**config.mk**
```make
export PLATFORM = ihp-sg13g2
export DESIGN_NAME = word_byte_serializer
export DESIGN_NICKNAME = d
export VERILOG_FILES = /design/src/rtl/ser_pkg.sv /design/src/rtl/byte_lane_shifter.sv /design/src/rtl/word_byte_serializer.sv
export SDC_FILE = /design/constraint.sdc
export NUM_CORES = 1
export LEC_CHECK = 0
export BUFFER_PORTS_ARGS = -buffer_cell sg13g2_buf_2
export CORE_MARGIN = 20
export CORE_UTILIZATION = 35
export CTS_CLUSTER_SIZE = 5
export DETAILED_ROUTE_END_ITERATION = 10
export PLACE_DENSITY_LB_ADDON = 0.08
export SYNTH_ARGS = -nofsm -noshare
export SYNTH_HDL_FRONTEND = slang
export SYNTH_HIERARCHICAL = 1
export SYNTH_SLANG_ARGS = --single-unit
```
**constraint.sdc**
```tcl
create_clock -name CLK -period 2.4 [get_ports CLK]
set_input_delay 0.48 -clock CLK [delete_from_list [all_inputs] [get_ports CLK]]
set_output_delay 0.48 -clock CLK [all_outputs]
set_load 0.01 [all_outputs]
```
**src/rtl/ser_pkg.sv**
```systemverilog
// rtl/ser_pkg.sv - shared types and constants for the word-to-byte serializer
package ser_pkg;

    localparam int BYTE_W = 8;

    typedef enum logic {
        S_IDLE = 1'b0,
        S_SEND = 1'b1
    } state_t;

    function automatic int num_bytes(input int width);
        return width / BYTE_W;
    endfunction

endpackage

```
**src/rtl/byte_lane_shifter.sv**
```systemverilog
// rtl/byte_lane_shifter.sv - word holding register that presents one byte lane at a time
module byte_lane_shifter
    import ser_pkg::*;
#(
    parameter int WIDTH     = 16,
    parameter bit LSB_FIRST = 1'b0
) (
    input  logic              clk,
    input  logic              rst,
    input  logic              load,
    input  logic              advance,
    input  logic [WIDTH-1:0]  load_data,
    output logic [BYTE_W-1:0] byte_out
);

    logic [WIDTH-1:0] word_q;
    logic [WIDTH-1:0] word_d;

    // The byte on offer always sits at the emitting end, so advancing is a plain shift.
    always_comb begin
        word_d = word_q;
        if (load) begin
            word_d = load_data;
        end else if (advance) begin
            word_d = LSB_FIRST ? (word_q >> BYTE_W) : (word_q << BYTE_W);
        end
    end

    always_ff @(posedge clk or posedge rst) begin
        if (rst) begin
            word_q <= '0;
        end else begin
            word_q <= word_d;
        end
    end

    assign byte_out = LSB_FIRST ? word_q[BYTE_W-1:0] : word_q[WIDTH-1 -: BYTE_W];

endmodule

```
**src/rtl/word_byte_serializer.sv**
```systemverilog
// rtl/word_byte_serializer.sv - splits WIDTH-bit words into a byte stream and counts completed words
module word_byte_serializer
    import ser_pkg::*;
#(
    parameter int WIDTH     = 16,
    parameter bit LSB_FIRST = 1'b0,
    parameter int CNT_W     = 16
) (
    input  logic              CLK,
    input  logic              ASYNCRESET,
    input  logic              in_valid,
    output logic              in_ready,
    input  logic [WIDTH-1:0]  in_data,
    output logic              out_valid,
    input  logic              out_ready,
    output logic [BYTE_W-1:0] out_data,
    output logic              out_last,
    output logic [CNT_W-1:0]  word_count
);

    localparam int NB    = num_bytes(WIDTH);
    localparam int IDX_W = (NB > 1) ? $clog2(NB) : 1;
    localparam logic [IDX_W-1:0] LAST_IDX = IDX_W'(NB - 1);

    if ((WIDTH % BYTE_W) != 0 || WIDTH < 16 || CNT_W < 1) begin : g_bad_params
        $error("word_byte_serializer: illegal WIDTH/CNT_W");
    end

    state_t           state_q, state_d;
    logic [IDX_W-1:0] idx_q, idx_d;
    logic             valid_q, valid_d;
    logic             last_q, last_d;
    logic [CNT_W-1:0] cnt_q, cnt_d;
    logic             out_hs;
    logic             in_hs;

    // A new word may be taken in the same cycle the previous word's last byte leaves.
    always_comb begin
        out_hs   = valid_q && out_ready;
        in_ready = (state_q == S_IDLE) || (out_hs && last_q);
        in_hs    = in_valid && in_ready;

        state_d = state_q;
        idx_d   = idx_q;
        valid_d = valid_q;
        last_d  = last_q;
        cnt_d   = cnt_q;

        if (out_hs) begin
            if (last_q) begin
                cnt_d   = cnt_q + 1'b1;
                state_d = S_IDLE;
                valid_d = 1'b0;
                last_d  = 1'b0;
                idx_d   = '0;
            end else begin
                idx_d  = idx_q + 1'b1;
                last_d = ((idx_q + 1'b1) == LAST_IDX);
            end
        end

        if (in_hs) begin
            state_d = S_SEND;
            valid_d = 1'b1;
            idx_d   = '0;
            last_d  = 1'b0;
        end
    end

    always_ff @(posedge CLK or posedge ASYNCRESET) begin
        if (ASYNCRESET) begin
            state_q <= S_IDLE;
            idx_q   <= '0;
            valid_q <= 1'b0;
            last_q  <= 1'b0;
            cnt_q   <= '0;
        end else begin
            state_q <= state_d;
            idx_q   <= idx_d;
            valid_q <= valid_d;
            last_q  <= last_d;
            cnt_q   <= cnt_d;
        end
    end

    byte_lane_shifter #(
        .WIDTH     (WIDTH),
        .LSB_FIRST (LSB_FIRST)
    ) u_lane (
        .clk       (CLK),
        .rst       (ASYNCRESET),
        .load      (in_hs),
        .advance   (out_hs && !last_q),
        .load_data (in_data),
        .byte_out  (out_data)
    );

    assign out_valid  = valid_q;
    assign out_last   = last_q;
    assign word_count = cnt_q;

endmodule
```
**Word-level counts from Yosys, hierarchy flattened**

Cells that the tools add are included.

- Flip-flop bits (word level): 34

- $add $sub $neg: 2
- Reductions and logical operators: 11
- Bitwise gates (word level): 1
- Multiplexer cells: 8

Operators with widths:

| operator | number |
|---|---|
| 16-bit two-way mux | 2 |
| 16-bit by 1-bit adder with 16-bit output, second input constant | 1 |
| 1-bit two-way mux | 6 |
| 2-bit nonzero test | 3 |
| 1-bit logical AND | 4 |
| 2-bit AND reduction | 2 |
| 1-bit adder, second input constant | 1 |
| 1-bit zero test | 1 |
| 1-bit logical OR | 1 |
| 1-bit inverter | 1 |

**Depth between registers and ports, before layout**

Gate-level depths: netlist of run 1.

- Word-level depth: 6
- Depth in mapped cells: 6
- Gate-level depth less buffers: 5

**Hierarchy**

The synthesis of run 1 kept the hierarchy.

Modules (own cells, without submodules):

| module | cells an instance | seq. area each (um2) | area each (um2) | instances |
|---|---|---|---|---|
| byte_lane_shifter | 69 | 783.8 | 1458.8 | 1 |
| word_byte_serializer | 67 | 881.8 | 1400.7 | 1 |

**Worst setup path after synthesis of run 1**

Ideal clock, no wire load.

- Kind: input to register
- From: in out_ready
- To: reg cnt_q[15], in the netlist word_count[15]
- Stages: 4
- Library setup time: 0.123 ns
- Arrival: 1.225 ns
- Data required time: 2.277 ns
- Setup slack: 1.052 ns
- Path through: nand4_1 -> nor4_2 -> nand4_1 -> xnor2_1

- Longest elaborated chain between the ends: 2

Ends and longest elaborated chain:

| element | line | text |
|---|---|---|
| start: declaration | word_byte_serializer.sv:15 | `input logic out_ready,` |
| 1-bit logical AND | word_byte_serializer.sv:39 | `out_hs = valid_q && out_ready;` |
| 2-bit AND reduction (no line) | - |  |
| end signal: assignment | word_byte_serializer.sv:82 | `cnt_q <= cnt_d;` |
| end: declaration | word_byte_serializer.sv:33 | `logic [CNT_W-1:0] cnt_q, cnt_d;` |

No other way between the ends.
A chain may end at the register's enable or synchronous reset.

**Worst setup path in the final report of run 1**

- From: in out_ready
- To: reg u_lane.word_q[15]

- Longest elaborated chain between the ends: 5
- Elaborated cells on any way between the ends: 7
- Those cells by class: mux (1); reduce/logical (6)

Ends and longest elaborated chain:

| element | line | text |
|---|---|---|
| 1-bit logical AND (*) | word_byte_serializer.sv:39 |  |
| 1-bit logical AND (*) | word_byte_serializer.sv:40 | `in_ready = (state_q == S_IDLE) \|\| (out_hs && last_q);` |
| 1-bit logical OR (*) | word_byte_serializer.sv:40 |  |
| 1-bit logical AND (*) | word_byte_serializer.sv:41 | `in_hs = in_valid && in_ready;` |
| net in_hs | word_byte_serializer.sv:35 | `logic in_hs;` |
| 16-bit two-way mux or 2-bit nonzero test (tied branches) | - |  |
| end signal: assignment | byte_lane_shifter.sv:33 | `word_q <= word_d;` |
| end: declaration | byte_lane_shifter.sv:16 | `logic [WIDTH-1:0] word_q;` |

Mark *: on every way through the listed nets, which the timed path passes. The rest lies on a longest branch.

==> results by group, run 1 <==
Global routing
  • Grt Metal4 use: 0%
  • Congestion Overflow GR: 0
  • All-Layer GR Usage: 4.43%
  • Number of global-route vias before repair: 1,204
  • GRT Max-Usage Layer: Metal2
  • Antenna violations before repair: 0
  • First-pass GRT wire length: 8040 µm
  • Metal3 GRT Util: 7.26%
  • Metal2 usage: 10.9%
  • Pin count of the biggest net entering global routing: 9

Routing
  • DR WL Metal3: 2300 µm
  • Routed Wire Length: 4920 µm
  • Vias per cell: 5.43
  • Metal4 WL: 7 µm
  • Antenna Violating Nets Remaining: 0
  • Initial DRC Count: 40
  • Via count: 1,059
  • Remaining DRCs: 0
  • Routed length per instance: 25.2 µm
  • Wl on Metal2: 2610 µm
  • Detailed Routing Iterations Pass 1: 4

STA
  • Tmin final: 1370 ps
  • RSZ-0062 raised after global routing: no
  • Actual slew at the worst max-slew pin: 348 ps
  • Max-fanout violation count: 0
  • Count of final max-slew check failures: 0
  • Setup TNS: 0 ps
  • Final setup fails: 0
  • Slew headroom: 86.1%
  • Setup Skew: 5.82 ps
  • Fin crit share: 57.2%
  • Max Clock Freq: 728 MHz
  • Final hold violation count: 0

Synthesis
  • Top cell type's share of synthesized area: 58.2%
  • Synth Cell Area: 2860 µm²
  • Yosys top cell by area: dfrbpq_1
  • Post-Syn Nets: 156
  • Mapped Cells: 136
  • Mapped Avg Cell Area: 21.0 µm²
  • Sequential-to-total area share from yosys stat: 58.2%
  • Yosys cell types: 22
  • Synth Warn #: 4
  • Synth area leaders: dfrbpq_1 58%, mux2_1 6.3%, xnor2_1 5.6%
  • Register bit total from synthesis: 34

Die
  • Ports: 47
  • Core area: 7800 µm²
  • Starting density of the core: 36.6%
  • Tapcells: 0
  • Die width: 130 µm
  • Std-Cell Rows: 23
  • DIE AREA: 17,000 µm²
  • Die height: 130 µm

CTS
  • TritonCTS Buffers: 9
  • Worst-skew pair later-pin latency: 230 ps
  • H-tree levels: 3
  • Setup Buffers After CTS: 0
  • Post-CTS Resized: 0
  • Post-CTS Hold Fix Bufs: 0
  • Clock sinks: 34
  • Buffer depth of the longest clock path: 2
  • CTS tree: done
  • Clock-pin slew on the worst setup and hold paths: 40 ps
  • Root Buffer: buf_4

Setup path
  • CP Data Arrival Time: 1480 ps
  • Worst-path cell chain: buf_2 -> a21oi_1 -> nor2b_1 -> buf_2 -> buf_1 -> mux2_1
  • Critical Path Most Common Cell: buf_2
  • Kind of critical path: input pin to flip-flop
  • CP Launch Type: input pin
  • WP data required: 2510 ps
  • Crit path max-delay cell type: nor2b_1
  • CP max stage delay: 250 ps
  • Setup crit end kind: flip-flop
  • R2R Setup Slk: 1100 ps
  • Worst-path fanout max: 8

Flow run
  • Maxcap violations: 0

Finish
  • Most frequent cells in the layout: 47 x buf_2, 34 x dfrbpq_1, 16 x nand2_1
  • ANT cells: 0
  • Final nets: 211
  • Non-Filler Instances: 195
  • Layout area overhead: 17.4%
  • Layout cell share with drive strength beyond 1: 32.8%
  • Commonest non-fill, non-tap cell in the layout: buf_2

Placement
  • Final RePlAce weighted congestion: 0.521
  • DP Cell Count: 180
  • Buffers on Ports: 46
  • Dpl hpwl: 3830 µm

Pwr
  • Maximum vdd drop: 3870 µV
  • Leak Pwr: 0.292 µW
  • Pwr dens: 500 nW/µm²

Hold path
  • Min-delay worst type: flip-flop to flip-flop

Outcome
  • Outcome: finished, final reports clean
power breakdown:
part           switching (µW)  internal (µW)
sequential               67.4            978
combinational             144            207
clock                     136            145
total                     348           1330
metrics by stage:
stage	instance area [µm²]	utilization (%)	setup slack [ps]	hold slack [ps]	power, µW
floorplan	2860	-	1050	278	1320
global placement	3190	40.9	807	273	1410
detailed placement	3190	40.9	781	275	1420
CTS	3360	43.0	1020	286	1700
global route	3360	43.0	914	312	1770
finish	3360	43.0	1030	279	1680
flip-flops by register name, summed over array words and instances (netlist names):
| name | flops |
|---|---|
| u_lane/word_q | 16 |
| word_count | 16 |
| out_last | 1 |
| out_valid | 1 |
cells in the mapped netlist:
library cell and n:
buf_16 2, nand2_1 16, mux2_1 10, buf_1 9, nor4_1 1, dfrbpq_1 34
mux2_2 6, nor2_1 2, nand2b_1 9, nor4_2 1, nor2b_1 2, xor2_1 5
buf_2 1, o21ai_1 8, or2_1 1, nand3_1 7, inv_1 5, and2_1 1
xnor2_1 11, a21oi_1 1, nand4_1 3, nor3_1 1
cell families after synthesis:
| kind of cell | share of synthesized area (%) |
|---|---|
| flops | 58.2 |
| mux | 10.5 |
| buf+inv | 6.73 |
| compound gates | 2.86 |
| simple gates | 13.5 |
| xor+xnor | 8.12 |
path summary, 6_finish.rpt:
| path | startpoint | to | cells past startpoint |
|---|---|---|---|
| setup / recovery | out_ready | u_lane/word_q[15] | 6 |
| hold / removal | word_count[15] | word_count[15] | 1 |
| setup reg to reg | out_last | u_lane/word_q[15] | 5 |
| hold reg to reg | word_count[15] | word_count[15] | 1 |
| max in group asynchronous | ASYNCRESET | word_count[13] | 3 |
| min in group asynchronous | ASYNCRESET | u_lane/word_q[13] | 2 |
critical path, delay by kind of cell:
kind	cells	cell delay (ps)
compound gates	1	90
buf+inv	3	460
mux	1	190
simple gates	1	250
routing by layer:
| metal | vias to the layer above | share of wire (%) |
|---|---|---|
| Metal3 | 4 | 47 |
| Metal4 | 0 | 0.14 |
| Metal2 | 471 | 53 |
| Metal1 | 584 | - |
| Metal5 | - | 0 |
cell type report:
type | count | area, µm²
fill | 486 | 4450
timing repair buffer | 56 | 499
inverter | 5 | 27.2
sequential | 34 | 1670
multi-input combinational | 85 | 1000
clock buffer | 9 | 131
clock inverter | 6 | 32.7
Note: power is estimated with default switching activity, not from simulation.
==> run 2, diff against run 1 <==
==> constraint.sdc (replaced) <==
create_clock -name CLK -period 1.2 [get_ports CLK]
set_input_delay 0.24 -clock CLK [delete_from_list [all_inputs] [get_ports CLK]]
set_output_delay 0.24 -clock CLK [all_outputs]
set_load 0.01 [all_outputs]
==> run 2 against run 1 <==
  * Flip-flop and latch count unchanged
  * Combinational power grew 110%
  * Setup slack worse by 920 ps
  * Critical path type is now flip-flop to flip-flop
  * Design area grew 1.9%
  * Critical path depth is the same
  * Count of clock-buffer cells in the layout unchanged
  * Highest routed layer unchanged
  * Largest cell class unchanged
==> results by group, run 2 (synthesis results as in run 1) <==
Setup path
  • CP Launch Type: flip-flop
  • Worst-path fanout max: 6 (-2)
  • Critical Path Most Common Cell: buf_2
  • Setup crit end kind: flip-flop
  • RR Startpoint: out_last
  • Capturing point of the worst reg2reg path: word_count[12]
  • Kind of critical path: flip-flop to flip-flop
  • R2R cell count: 6 (+1)
  • Worst-path cell chain: nand4_1 -> buf_2 -> nor4_2 -> buf_2 -> nand2_1 -> xnor2_1
  • WP data required: 1300 ps (-1210 ps)
  • Crit. path cell count: 6 (unchanged)
  • Crit path buffers/inverters: 2 (-1)
  • R2R Setup Slk: 110 ps (-990 ps)
  • CP top delay family: simple AND/OR/NAND/NOR gates
  • CP max stage delay: 230 ps (-20 ps)
  • CP startpoint: out_last
  • Crit path max-delay cell type: dfrbpq_1
  • CP Data Arrival Time: 1190 ps (-290 ps)
  • CP endpoint: word_count[12]

CTS
  • Post-CTS Resized: 0 (unchanged)
  • Root Buffer: buf_4
  • CTS tree: done
  • Post-CTS Hold Fix Bufs: 0 (unchanged)
  • TritonCTS Buffers: 9 (unchanged)
  • Buffer depth of the longest clock path: 2 (unchanged)
  • Clock sinks: 34 (unchanged)
  • Clock-pin slew on the worst setup and hold paths: 40 ps (about the same)
  • H-tree levels: 3 (unchanged)
  • Worst-skew pair later-pin latency: 220 ps (about the same)

Hold path
  • Min-delay worst type: input pin to flip-flop
  • Cells on Worst Hold Path: 3 (+2)

Finish
  • Most frequent cells in the layout: 53 x buf_2, 34 x dfrbpq_1, 16 x nand2_1
  • Layout area overhead: 19.6%
  • Layout cell share with drive strength beyond 1: 34.8% (+2.0 points)
  • Footprint of the multi-input gates: 1000 µm² (unchanged)
  • Final nets: 217 (+2.8%)
  • Sequential cell area: 1670 µm² (unchanged)
  • Fillers: 484 (-0.41%)
  • Commonest non-fill, non-tap cell in the layout: buf_2
  • ANT cells: 0 (unchanged)

Global routing
  • Number of global-route vias before repair: 1,180 (-2.0%)
  • Congestion Overflow GR: 0 (unchanged)
  • First-pass GRT wire length: 7820 µm (-2.8%)
  • Pin count of the biggest net entering global routing: 9 (unchanged)
  • All-Layer GR Usage: 4.30% (-0.13 points)
  • Antenna violations before repair: 0 (unchanged)

STA
  • Actual slew at the worst max-slew pin: 248 ps (-101 ps)
  • Final hold violation count: 0 (unchanged)
  • Setup Skew: 3.72 ps (-2.10 ps)
  • Count of final max-slew check failures: 0 (unchanged)
  • Slew headroom: 90.1% (+4.0 points)
  • Worst hold slack: 183 ps (-96.4 ps)
  • Tmin final: 1090 ps
  • Max Clock Freq: 914 MHz
  • Fin crit share: 91.1%
  • RSZ-0062 raised after global routing: no
  • Max-fanout violation count: 0 (unchanged)
  • Final setup fails: 0 (unchanged)

Pwr
  • Combinational Power Share: 21.6% (+0.7 points)
  • Clk pwr share: 16.5% (-0.3 points)
  • Switching Share: 20.9% (+0.19 points)
  • Int Power: 2680 µW (+100%)
  • Maximum vdd drop: 13,300 µV (+240%)
  • Pwr dens: 990 nW/µm² (+98%)
  • Flop pwr share: 61.9% (-0.4 points)
  • Total power: 3380 µW (+100%)
  • NetSw: 708 µW (+100%)
  • Leak Pwr: 0.291 µW (-0.29%)

Placement
  • Dpl hpwl: 3930 µm (+2.7%)
  • Final RePlAce weighted congestion: 0.521 (about the same)
  • Buffers on Ports: 46 (unchanged)

Routing
  • Routed Wire Length: 5020 µm (+2.0%)
  • Remaining DRCs: 0 (unchanged)
  • Via count: 1,074 (+1.4%)
  • Detailed Routing Iterations Pass 1: 4 (unchanged)
  • Vias per cell: 5.34 (-1.6%)
  • Routed length per instance: 25.0 µm (-1.1%)
  • Antenna Violating Nets Remaining: 0 (unchanged)
  • Initial DRC Count: 21 (-48%)

Flow run
  • Maxcap violations: 0 (unchanged)

Die
  • Die height: 130 µm (unchanged)
  • Tapcells: 0 (unchanged)
  • DIE AREA: 17,000 µm² (unchanged)
  • Die width: 130 µm (unchanged)
  • Std-Cell Rows: 23 (unchanged)
  • Starting density of the core: 36.6% (unchanged)
  • Core area: 7800 µm² (unchanged)
  • Ports: 47 (unchanged)

Outcome
  • Outcome: finished, final reports clean
## run 2: stage by stage
stage                     setup WS [ps]  utilization (%)  cells  TNS [ps]  cell area (µm²)
final                               106             43.8    201         0             3420
after global routing               4.06             43.8    201         0             3420
after CTS                          30.5             43.7    200         0             3410
after detailed placement          -15.3             41.6    185     -15.3             3250
after global placement             9.68             41.6    185         0             3250
after floorplan                    91.8                -    136         0             2860
## run 2: final cells by class
| cell class | instances | area share [%] |
|---|---|---|
| Sequential cell | 34 | 48.7 |
| Multi-Input combinational cell | 85 | 29.3 |
| Inverter | 5 | 0.796 |
| Clock inverter | 6 | 0.955 |
| Clock buffer | 9 | 3.82 |
| Timing Repair Buffer | 62 | 16.4 |
## run 2: repair_timing
item	CTS	global route
setup buffers	0	1
endpoints found under the setup margin	0	1
hold endpoints to repair	0	0
## run 2: power groups by stage
| stage | combinational (µW) | clock [µW] | sequential, µW |
|---|---|---|---|
| after detailed placement | 744 | 0 | 2120 |
| after floorplan | 540 | 0 | 2090 |
| after global routing | 808 | 630 | 2120 |
| final | 731 | 558 | 2100 |
| after global placement | 731 | 0 | 2100 |
| after CTS | 750 | 585 | 2100 |
## run 2: how the worst min path moves through the flow
stage / start / to / slack (ps)
6_report: in_data[6] / u_lane/word_q[6] / 180
3_3_place_gp: word_count[15] / word_count[15] / 270
4_1_cts: in_data[6] / u_lane/word_q[6] / 170
3_5_place_dp: word_count[15] / word_count[15] / 280
5_1_grt: in_data[6] / u_lane/word_q[6] / 170
2_1_floorplan: u_lane/word_q[4] / u_lane/word_q[4] / 280
## run 2: routing by layer
layer | routed length, µm | vias up | global-route usage [%]
Metal2 | 2750 | 475 | 10.9
Metal4 | 3 | 0 | 0
Metal1 | - | 597 | -
Metal5 | 0 | - | 0
Metal3 | 2270 | 2 | 6.85
## run 2: worst register-to-register path: cells and delay by family, from the launching register on
kind          cells  stage delay, ps
simple gates      3             370
flops             1             230
xor+xnor          1             100
buf+inv           2             270
==> run 3, diff against run 2 <==
==> constraint.sdc (replaced) <==
create_clock -name CLK -period 1.36 [get_ports CLK]
set_input_delay 0.272 -clock CLK [delete_from_list [all_inputs] [get_ports CLK]]
set_output_delay 0.272 -clock CLK [all_outputs]
set_load 0.01 [all_outputs]
==> run 3 against run 2 <==
  * Count of clock-buffer cells in the layout unchanged
  * First-iteration DRC count is 95% higher
  * Die area unchanged
  * Cell count shrank 1.0%
  * Flip-flop and latch count unchanged
  * Hold slack gained 23 ps
  * Critical path type unchanged
  * Via count fell by 2.4%
  * Critical path depth decreased by 1
==> results by group, run 3 (synthesis results as in run 1) <==
Routing
  • DR WL Metal3: 2210 µm (-2.5%)
  • Initial DRC Count: 41 (+95%)
  • Remaining DRCs: 0 (unchanged)
  • Vias per cell: 5.27 (-1.4%)
  • Routed Wire Length: 4970 µm (-0.96%)
  • Metal4 WL: 5 µm (+67%)
  • Wl on Metal2: 2760 µm (+0.22%)
  • Antenna Violating Nets Remaining: 0 (unchanged)
  • Detailed Routing Iterations Pass 1: 4 (unchanged)
  • Via count: 1,048 (-2.4%)
  • Routed length per instance: 25.0 µm (about the same)

Setup path
  • R2R cell count: 5 (-1)
  • WP data required: 1470 ps (+170 ps)
  • Setup crit end kind: flip-flop
  • Capturing point of the worst reg2reg path: word_count[15]
  • Worst-path fanout max: 6 (unchanged)
  • CP Data Arrival Time: 1240 ps (+50 ps)
  • R2R Setup Slk: 230 ps (+120 ps)
  • RR Startpoint: out_last
  • Kind of critical path: flip-flop to flip-flop
  • CP startpoint: out_last
  • CP Launch Type: flip-flop

Finish
  • Cell area after layout: 3390 µm² (-0.74%)
  • Fillers: 498 (+2.9%)
  • Final core occ: 43.5% (-0.33 points)
  • ANT cells: 0 (unchanged)
  • Layout area overhead: 18.7%
  • Commonest non-fill, non-tap cell in the layout: buf_2
  • Final nets: 215 (-0.92%)
  • Most frequent cells in the layout: 47 x buf_2, 34 x dfrbpq_1, 16 x nand2_1
  • Layout cell share with drive strength beyond 1: 32.2% (-2.7 points)

STA
  • Actual slew at the worst max-slew pin: 252 ps (+4.48 ps)
  • Tmin final: 1130 ps (+40.3 ps)
  • Final setup fails: 0 (unchanged)
  • RSZ-0062 raised after global routing: no
  • Final hold violation count: 0 (unchanged)
  • Fin crit share: 83.4% (-7.8 points)
  • Slew headroom: 89.9% (-0.18 points)
  • Setup TNS: 0 ps (unchanged)
  • Worst hold slack: 205 ps (+22.6 ps)
  • Count of final max-slew check failures: 0 (unchanged)
  • Setup Skew: 6.13 ps (+2.40 ps)
  • Max-fanout violation count: 0 (unchanged)
  • Max Clock Freq: 882 MHz (-3.6%)

CTS
  • TritonCTS Buffers: 9 (unchanged)
  • Clock sinks: 34 (unchanged)
  • Root Buffer: buf_4
  • Setup Buffers After CTS: 0 (unchanged)
  • Post-CTS Resized: 0 (unchanged)
  • CTS tree: done
  • Worst-skew pair later-pin latency: 230 ps (about the same)
  • Post-CTS Hold Fix Bufs: 0 (unchanged)
  • Clock-pin slew on the worst setup and hold paths: 40 ps (about the same)
  • Buffer depth of the longest clock path: 2 (unchanged)
  • H-tree levels: 3 (unchanged)

Global routing
  • Congestion Overflow GR: 0 (unchanged)
  • First-pass GRT wire length: 7710 µm (-1.4%)
  • All-Layer GR Usage: 4.32% (+0.018 points)
  • Antenna violations before repair: 0 (unchanged)
  • Number of global-route vias before repair: 1,148 (-2.7%)
  • Pin count of the biggest net entering global routing: 9 (unchanged)

Placement
  • Dpl hpwl: 3840 µm (-2.3%)
  • Final RePlAce weighted congestion: 0.528 (+1.2%)
  • Buffers on Ports: 46 (unchanged)
  • Dpl cell area: 3230 µm² (-0.50%)

Hold path
  • Worst hold endpoint: u_lane/word_q[0]
  • Min-delay worst type: input pin to flip-flop
  • Cells on Worst Hold Path: 3 (unchanged)
  • Hold_sp: in_data[0]

Die
  • Core area: 7800 µm² (unchanged)
  • Ports: 47 (unchanged)
  • Tapcells: 0 (unchanged)
  • Die width: 130 µm (unchanged)
  • Std-Cell Rows: 23 (unchanged)
  • DIE AREA: 17,000 µm² (unchanged)
  • Die height: 130 µm (unchanged)
  • Starting density of the core: 36.6% (unchanged)

Outcome
  • Outcome: finished, final reports clean

Flow run
  • Maxcap violations: 0 (unchanged)

Pwr
  • Maximum vdd drop: 4560 µV (-66%)
  • Leak Pwr: 0.290 µW (-0.38%)
  • Pwr dens: 880 nW/µm² (-11%)
[run 3: worst max path at each step]
stage / to / slack [ps] / depth (start not counted)
floorplan: word_count[15] / 220 / 4
global placement: word_count[15] / 120 / 6
detailed placement: word_count[15] / 90 / 6
CTS: word_count[15] / 210 / 5
global route: word_count[15] / 110 / 5
finish: word_count[15] / 230 / 5
[run 3: where the power goes]
part | internal (µW) | switching (µW)
combinational | 377 | 264
sequential | 1730 | 116
clock | 255 | 248
[run 3: area by class of cell]
cell class | count | area [µm²] | area share (%)
Multi-Input combinational cell | 85 | 1000 | 29.5
Timing Repair Buffer | 60 | 537 | 15.8
Clock inverter | 6 | 32.7 | 0.962
Clock buffer | 9 | 131 | 3.85
Inverter | 5 | 27.2 | 0.802
Sequential cell | 34 | 1670 | 49.1
[run 3: routing by layer]
| metal | GRT usage [%] | up-vias | share of wire (%) |
|---|---|---|---|
| Metal5 | 0 | - | 0 |
| Metal4 | 0 | 0 | 0.10 |
| Metal3 | 6.77 | 2 | 44 |
| Metal2 | 11.1 | 449 | 55 |
| Metal1 | - | 597 | - |
[run 3: stage by stage]
stage,cells,power (µW),setup slack (ps)
2_1_floorplan,136,2320,220
3_3_place_gp,184,2500,116
3_5_place_dp,184,2510,92.8
4_1_cts,199,3030,215
5_1_grt,199,3140,115
6_report,199,2990,226
[run 3: critical path, stage by stage (launching register included)]
cell and delay, ps:
dfrbpq_1 230, nand4_1 110, buf_1 140, nor4_2 250, nand4_1 180, xnor2_1 110
